[config.mk]
export PLATFORM = asap7
export DESIGN_NAME = fetch_sequencer
export DESIGN_NICKNAME = d
export VERILOG_FILES = /design/src/rtl/fetch_sequencer.sv
export SDC_FILE = /design/constraint.sdc
export NUM_CORES = 1
export LEC_CHECK = 0
export BUFFER_PORTS_ARGS = -buffer_cell BUFx2_ASAP7_75t_R
export CORE_ASPECT_RATIO = 0.75
export CORE_UTILIZATION = 52
export CORNER = TC
export CTS_CLUSTER_SIZE = 12
export DETAILED_ROUTE_END_ITERATION = 8
export PLACE_DENSITY = 0.83
export SYNTH_ARGS = -nofsm -noshare
export SYNTH_HDL_FRONTEND = slang
export SYNTH_SLANG_ARGS = --single-unit
[constraint.sdc]
# times in ps, capacitances in fF
create_clock -name clk -period 380 [get_ports clk]
set_input_delay 38 -clock clk [delete_from_list [all_inputs] [get_ports clk]]
set_output_delay 38 -clock clk [all_outputs]
set_load 1 [all_outputs]
[src/rtl/fetch_sequencer.sv]
// fetch_sequencer
//   Instruction-fetch control for the MIPS pipeline. Owns the PC and decides
//   each cycle whether it advances, holds or redirects. Fetching is sequenced
//   by debug commands (run / step / stop) and pipeline events (stall, taken
//   branch, jump, HALT in IF).
//
//   Optional build macro: BRANCH_DELAY_SLOT_EN
//     defined   -> o_flush tied to 0 (delay-slot instruction is kept)
//     undefined -> wrong-path instruction in IF/ID is flushed on redirect
//
// Ports
//   clk, rst                 clock, synchronous active-high reset
//   i_run, i_step, i_stop    debug-unit commands
//   i_stall                  hazard unit: hold PC and IF/ID
//   i_branch_taken/_target   ID-stage branch redirect
//   i_jump/_target           ID-stage jump redirect
//   i_halt_fetched           instruction in IF is HALT
//   o_pc                     registered PC (instruction memory address)
//   o_pc_plus4               o_pc + 4, wraps modulo 2^SIZE
//   o_fetch_en               IF/ID write enable
//   o_flush                  IF/ID clear (NOP insert)
//   o_state                  IDLE=0 RUN=1 STEP=2 DONE=3
//   o_cycle_count            saturating count of RUN/STEP cycles
module fetch_sequencer #(
  parameter int unsigned         SIZE     = 32,
  parameter logic [SIZE-1:0]     RESET_PC = '0,
  parameter int unsigned         CNT_SIZE = 32
) (
  input  logic                clk,
  input  logic                rst,
  input  logic                i_run,
  input  logic                i_step,
  input  logic                i_stop,
  input  logic                i_stall,
  input  logic                i_branch_taken,
  input  logic [SIZE-1:0]     i_branch_target,
  input  logic                i_jump,
  input  logic [SIZE-1:0]     i_jump_target,
  input  logic                i_halt_fetched,
  output logic [SIZE-1:0]     o_pc,
  output logic [SIZE-1:0]     o_pc_plus4,
  output logic                o_fetch_en,
  output logic                o_flush,
  output logic [1:0]          o_state,
  output logic [CNT_SIZE-1:0] o_cycle_count
);

  typedef enum logic [1:0] {
    ST_IDLE = 2'd0,
    ST_RUN  = 2'd1,
    ST_STEP = 2'd2,
    ST_DONE = 2'd3
  } state_t;

  state_t state, state_nxt;

  logic active;     // RUN or STEP
  logic adv;        // active and not stalled
  logic redirect;   // branch or jump wins this cycle
  logic halt_take;  // HALT is on the correct path and ends execution

  assign active    = (state == ST_RUN) || (state == ST_STEP);
  assign adv       = active && !i_stall;
  assign redirect  = i_branch_taken || i_jump;
  // A redirect alongside HALT means the HALT is wrong-path and is discarded.
  assign halt_take = adv && !redirect && i_halt_fetched;

  assign o_pc_plus4 = o_pc + SIZE'(4);
  assign o_state    = state;

  // State register
  always_ff @(posedge clk) begin
    if (rst) state <= ST_IDLE;
    else     state <= state_nxt;
  end

  // Next-state logic
  always_comb begin
    state_nxt = state;
    unique case (state)
      ST_IDLE: begin
        if (i_run)       state_nxt = ST_RUN;
        else if (i_step) state_nxt = ST_STEP;
      end
      ST_RUN: begin
        if (halt_take)   state_nxt = ST_DONE;
        else if (i_stop) state_nxt = ST_IDLE;
      end
      // One cycle only; a stalled step still returns with the PC unchanged.
      ST_STEP: begin
        if (halt_take)   state_nxt = ST_DONE;
        else             state_nxt = ST_IDLE;
      end
      ST_DONE:           state_nxt = ST_DONE;
      default:           state_nxt = ST_IDLE;
    endcase
  end

  // Output logic; held low while rst is asserted.
  always_comb begin
    o_fetch_en = 1'b0;
    o_flush    = 1'b0;
    if (!rst) begin
      o_fetch_en = adv && !halt_take;
`ifdef BRANCH_DELAY_SLOT_EN
      o_flush    = 1'b0;
`else
      o_flush    = adv && redirect;
`endif
    end
  end

  // PC: stall suppresses any redirect; the hazard unit keeps it asserted.
  always_ff @(posedge clk) begin
    if (rst) begin
      o_pc <= RESET_PC;
    end else if (adv) begin
      if (i_branch_taken)      o_pc <= i_branch_target;
      else if (i_jump)         o_pc <= i_jump_target;
      else if (!i_halt_fetched) o_pc <= o_pc_plus4;
    end
  end

  // Executed-cycle counter, stalls included, saturating.
  always_ff @(posedge clk) begin
    if (rst)                          o_cycle_count <= '0;
    else if (active && !(&o_cycle_count)) o_cycle_count <= o_cycle_count + CNT_SIZE'(1);
  end

endmodule

# Word level (Yosys, flattened, before mapping)
# Cells that the tools add are included.
[totals]
reg_bits = 66
latchBits = 0
mem_bits_rw = 0
romBits = 0
output_inout_bits = 100
memories = 0
[op_classes]
n_addsub = 2
mul = 0
div = 0
magnitude_cmp = 0
n_eq_ne = 6
shift = 0
muxes = 11
n_bitwise = 0
n_reduce_logical = 16
[ops]
columns = ["cell", "n"]
rows = [
  ["32-bit 2-to-1 mux", 3],
  ["32-bit by 1-bit adder with 32-bit output, second input constant", 1],
  ["32-bit by 3-bit adder with 32-bit output, second input constant", 1],
  ["32-bit AND reduction", 1],
  ["2-bit 2-to-1 mux", 5],
  ["3-bit != test, second input constant", 3],
  ["2-bit one-hot mux with 4 select lines", 1],
  ["1-bit logical AND", 6],
  ["2-bit == test, second input constant", 2],
  ["1-bit logical NOT", 4],
  ["2-bit AND reduction", 2],
  ["2-bit by 1-bit == test with 1-bit output, second input constant", 1],
  ["2-bit logical NOT", 1],
  ["1-bit logical OR", 2],
  ["1-bit 2-to-1 mux", 2],
]

# Depth between registers and ports, before layout
[logic_depth]
ltp_word = 8
ltp_mapped = 8

# Worst setup path after synthesis
# OpenSTA, ideal clock, no wires.
[synth_timing]
path_type = "reg-to-output"
from = "register o_pc[2]"
to = "output port o_pc_plus4[31]"
arrival_time_ps = 325.2
required_time_ps = 342.0
setup_slack_ps = 16.8
stages_incl_launch_ff = 8
path_buffers = 2
cell_sequence = "DFFHQNx1 -> OR5x1 -> OR5x1 -> BUFx6f -> OR3x1 -> BUFx2 -> NOR3x1 -> XNOR2x2"
[synth_via]
elab_chain_cells = 1
[synth_lines]
columns = ["item", "line", "rtl"]
rows = [
  ["from (decl)", "40", "output logic [SIZE-1:0] o_pc,"],
  ["from (signal assigned)", "118", "if (i_branch_taken) o_pc <= i_branch_target;"],
  ["from (signal assigned)", "119", "else if (i_jump) o_pc <= i_jump_target;"],
  ["from (signal assigned)", "120", "else if (!i_halt_fetched) o_pc <= o_pc_plus4;"],
  ["32-bit by 3-bit adder with 32-bit output", "68", "assign o_pc_plus4 = o_pc + SIZE'(4);"],
  ["to (decl)", "41", "output logic [SIZE-1:0] o_pc_plus4,"],
]
# No other way between the ends.

# Worst setup path after layout
[layout_timing]
from = "register o_pc[3]"
to = "output port o_pc_plus4[22]"
# Same word-level chain as after synthesis.

==> flow_summary.json <==
{
  "htreeDepth": 3,
  "slew-limit-headroom_pct": 64.9,
  "yosysTopAreaCellShare_pct": 31.0,
  "initial_core_util_pct": 53.7,
  "drcViolationCount": 0,
  "crit_path_end_kind": "output port",
  "wirelength_m2_um": 579,
  "power_density_nw_per_um2": 8090,
  "worstHoldStart": "i_run",
  "fin_skew_ps": 4.37,
  "syn2layout_area_growth_pct": 32.4,
  "synthesis.area_um2": 62.0,
  "drt_wl_total_mm": 1.64,
  "power_mw": 0.664,
  "grt_pass1_vias": 5384,
  "fp.dieW_um": 14.6,
  "grt_max_degree": 29,
  "firstDrtPassIters": 4,
  "synth_cell_types": 33,
  "ir_drop_v": 0.00301,
  "path_clk_slew_ps": 24,
  "finalHoldViolCount": 0,
  "yosysTopAreaCell": "DFFHQNx1",
  "cp-startpoint": "o_pc[3]",
  "wl_m4_um": 240,
  "coreArea_um2": 116,
  "setup.worst_path.class": "flop to output port",
  "fmax_mhz": 2440,
  "dieArea_um2": 167,
  "num_rows": 34,
  "drt_iter0_markers": 120,
  "dieHeight_um": 11.5,
  "avgRoutedWirePerCell_um": 2.11,
  "clk_path_buf_depth": 2,
  "rsz0062_at_grt": "yes",
  "finalWorstPathRequiredPeriod_ps": 410,
  "utilization_pct": 71.1,
  "p_leak_nw": 83.6,
  "ios": 173,
  "arrival_ps": 372,
  "syn_avg_cell_area_um2": 0.123,
  "final_nets": 777,
  "synth.most_common_cell": "INVx1",
  "io_buffers": 172,
  "maxSlewViolCount": 0,
  "setup_viol": 16,
  "async_reset_ff_share_pct": 0,
  "ys_seq_area_share_pct": 31.0,
  "cts_tree": "built",
  "status": "finished, violations left",
  "cts_root_buffer": "BUFx4",
  "min_path_type": "input port to flop",
  "ant_nets": 0,
  "m3_length_um": 735,
  "r2r_cells": 9,
  "critPathMaxFanout": 7,
  "synth_commonest_cells": "75 x INVx1, 66 x DFFHQNx1, 33 x OR3x1, 29 x BUFx2, 27 x XNOR2x2",
  "syn_inst": 503,
  "synth-seq-cells": 66,
  "fin_ws_ps": -29.9,
  "synth_area_leaders": "DFFHQNx1 31%, XNOR2x2 7.0%, INVx1 5.3%, OR3x1 4.7%, OA211x2 4.3%",
  "yosys_warnings": 1,
  "cts_hold_buffers": 0,
  "setup_tns_ps": -315,
  "holdWs_ps": 6.17,
  "cts_buffers": 9,
  "gp_congestion": 0.587,
  "fin_crit_sh_pct": 108,
  "r2r_slack_ps": 26,
  "multi_input_comb_area_um2": 37.4,
  "clock_sinks": 66,
  "clk_latency_ps": 63,
  "drive_gt1_share_pct": 51.3,
  "synthFlopType": "DFFHQNx1",
  "grt_usage_pct": 11.6,
  "syn-num-nets": 576,
  "min_to": "o_state[0]",
  "nFillCells": 566,
  "max_cap_viol_count": 0,
  "dp_slack_ps": 22.1,
  "worst_pin_slew_ps": 112,
  "hold_path_depth": 3,
  "grt_overflow": 0,
  "crit_required_ps": 342,
  "r2r-end": "o_pc[24]",
  "viasPerCell": 7.39,
  "seq_area_um2": 19.2,
  "critPathLaunchType": "flop",
  "violations": "negative setup slack",
  "dp_hpwl_mm": 1.24,
  "dr_total_vias": 5745,
  "reg2reg_from": "o_pc[3]",
  "diodes": 0,
  "grt_pass1_wl_mm": 2.53
}
-- logic make-up after synthesis --
logic type | share of synthesized area (%)
AO/OA/AOI/OAI | 27.5
XOR/XNOR | 7.50
buffers and inverters | 8.93
flip-flops | 31.0
AND/OR/NAND/NOR | 25.0
-- sequential cells by signal (all words and copies together), names as in the netlist --
signal / count
o_cycle_count: 32
o_pc: 32
o_state: 2
-- where the power goes --
part	total (mW)	internal [mW]	leakage, nW	switching [mW]
combinational	0.173	0.0919	64.4	0.0806
sequential	0.241	0.228	14.6	0.0137
clock	0.250	0.170	4.63	0.0806
-- worst max path at each step --
stage	endpoint	slack (ps)
after global placement	o_pc_plus4[31]	28
after CTS	o_pc_plus4[21]	-38
final	o_pc_plus4[22]	-30
after floorplan	o_pc_plus4[31]	17
after global routing	o_pc_plus4[20]	-40
after detailed placement	o_pc_plus4[31]	22
-- layer usage --
metal / global-route usage (%) / vias to the layer above
M7: 0 / -
M6: 0 / 0
M5: 3.90 / 2
M4: 5.48 / 100
M3: 21.4 / 473
M2: 26.2 / 2990
M1: - / 2180
-- cells in the final DEF (no fill, tap or decap), types with 4 or more instances in the layout --
| cell type | synthesis | final |
|---|---|---|
| NOR3x1 | 7 | 7 |
| DFFHQNx1 | 66 | 66 |
| AO22x1 | 5 | 5 |
| OR3x1 | 33 | 32 |
| BUFx2 | 29 | 156 |
| AND2x2 | 25 | 25 |
| BUFx3 | 0 | 62 |
| OA211x2 | 23 | 23 |
| OR2x2 | 18 | 18 |
| OR4x1 | 22 | 22 |
| AND3x1 | 22 | 22 |
| AO222x2 | 5 | 5 |
| AOI22x1 | 5 | 5 |
| OAI21x1 | 18 | 18 |
| OA21x2 | 20 | 20 |
| AO21x1 | 20 | 20 |
| NOR2x1 | 10 | 8 |
| BUFx4 | 0 | 9 |
| XNOR2x2 | 27 | 27 |
| OR5x1 | 7 | 7 |
| AO32x1 | 4 | 4 |
| AO221x1 | 13 | 13 |
| BUFx24 | 0 | 4 |
| NAND2x1 | 18 | 18 |
| AOI211x1 | 8 | 8 |
| AOI21x1 | 11 | 11 |
| INVx1 | 75 | 74 |
-- stage by stage --
step,instance area (um^2),cells
2_1_floorplan,62.0,503
3_3_place_gp,76.6,739
3_5_place_dp,76.6,739
4_1_cts,81.2,769
5_1_grt,82.1,777
6_report,82.1,777
-- worst max-delay path, cell delays in order, from the launching register on --
cell      delay (ps)
DFFHQNx1          56
OR5x1             54
OR5x1             51
OR4x2             62
OR3x1             43
AND2x2            26
BUFx3             17
-- area by class of cell --
cell class | count | share of cell area (%)
well taps | 68 | 2.41
repair buffers | 220 | 20.8
multi-input cells | 332 | 45.5
inverters | 75 | 4.01
clock inverters | 1 | 0.0888
flip-flops and latches | 66 | 23.4
clock buffers | 15 | 3.75
-- what timing repair did --
item	4_1_cts	5_1_grt
pin swaps	19	13
endpoints found under the setup margin	18	19
setup buffers	14	8
resized for setup	15	5
Power figures use the tool's default switching activity.
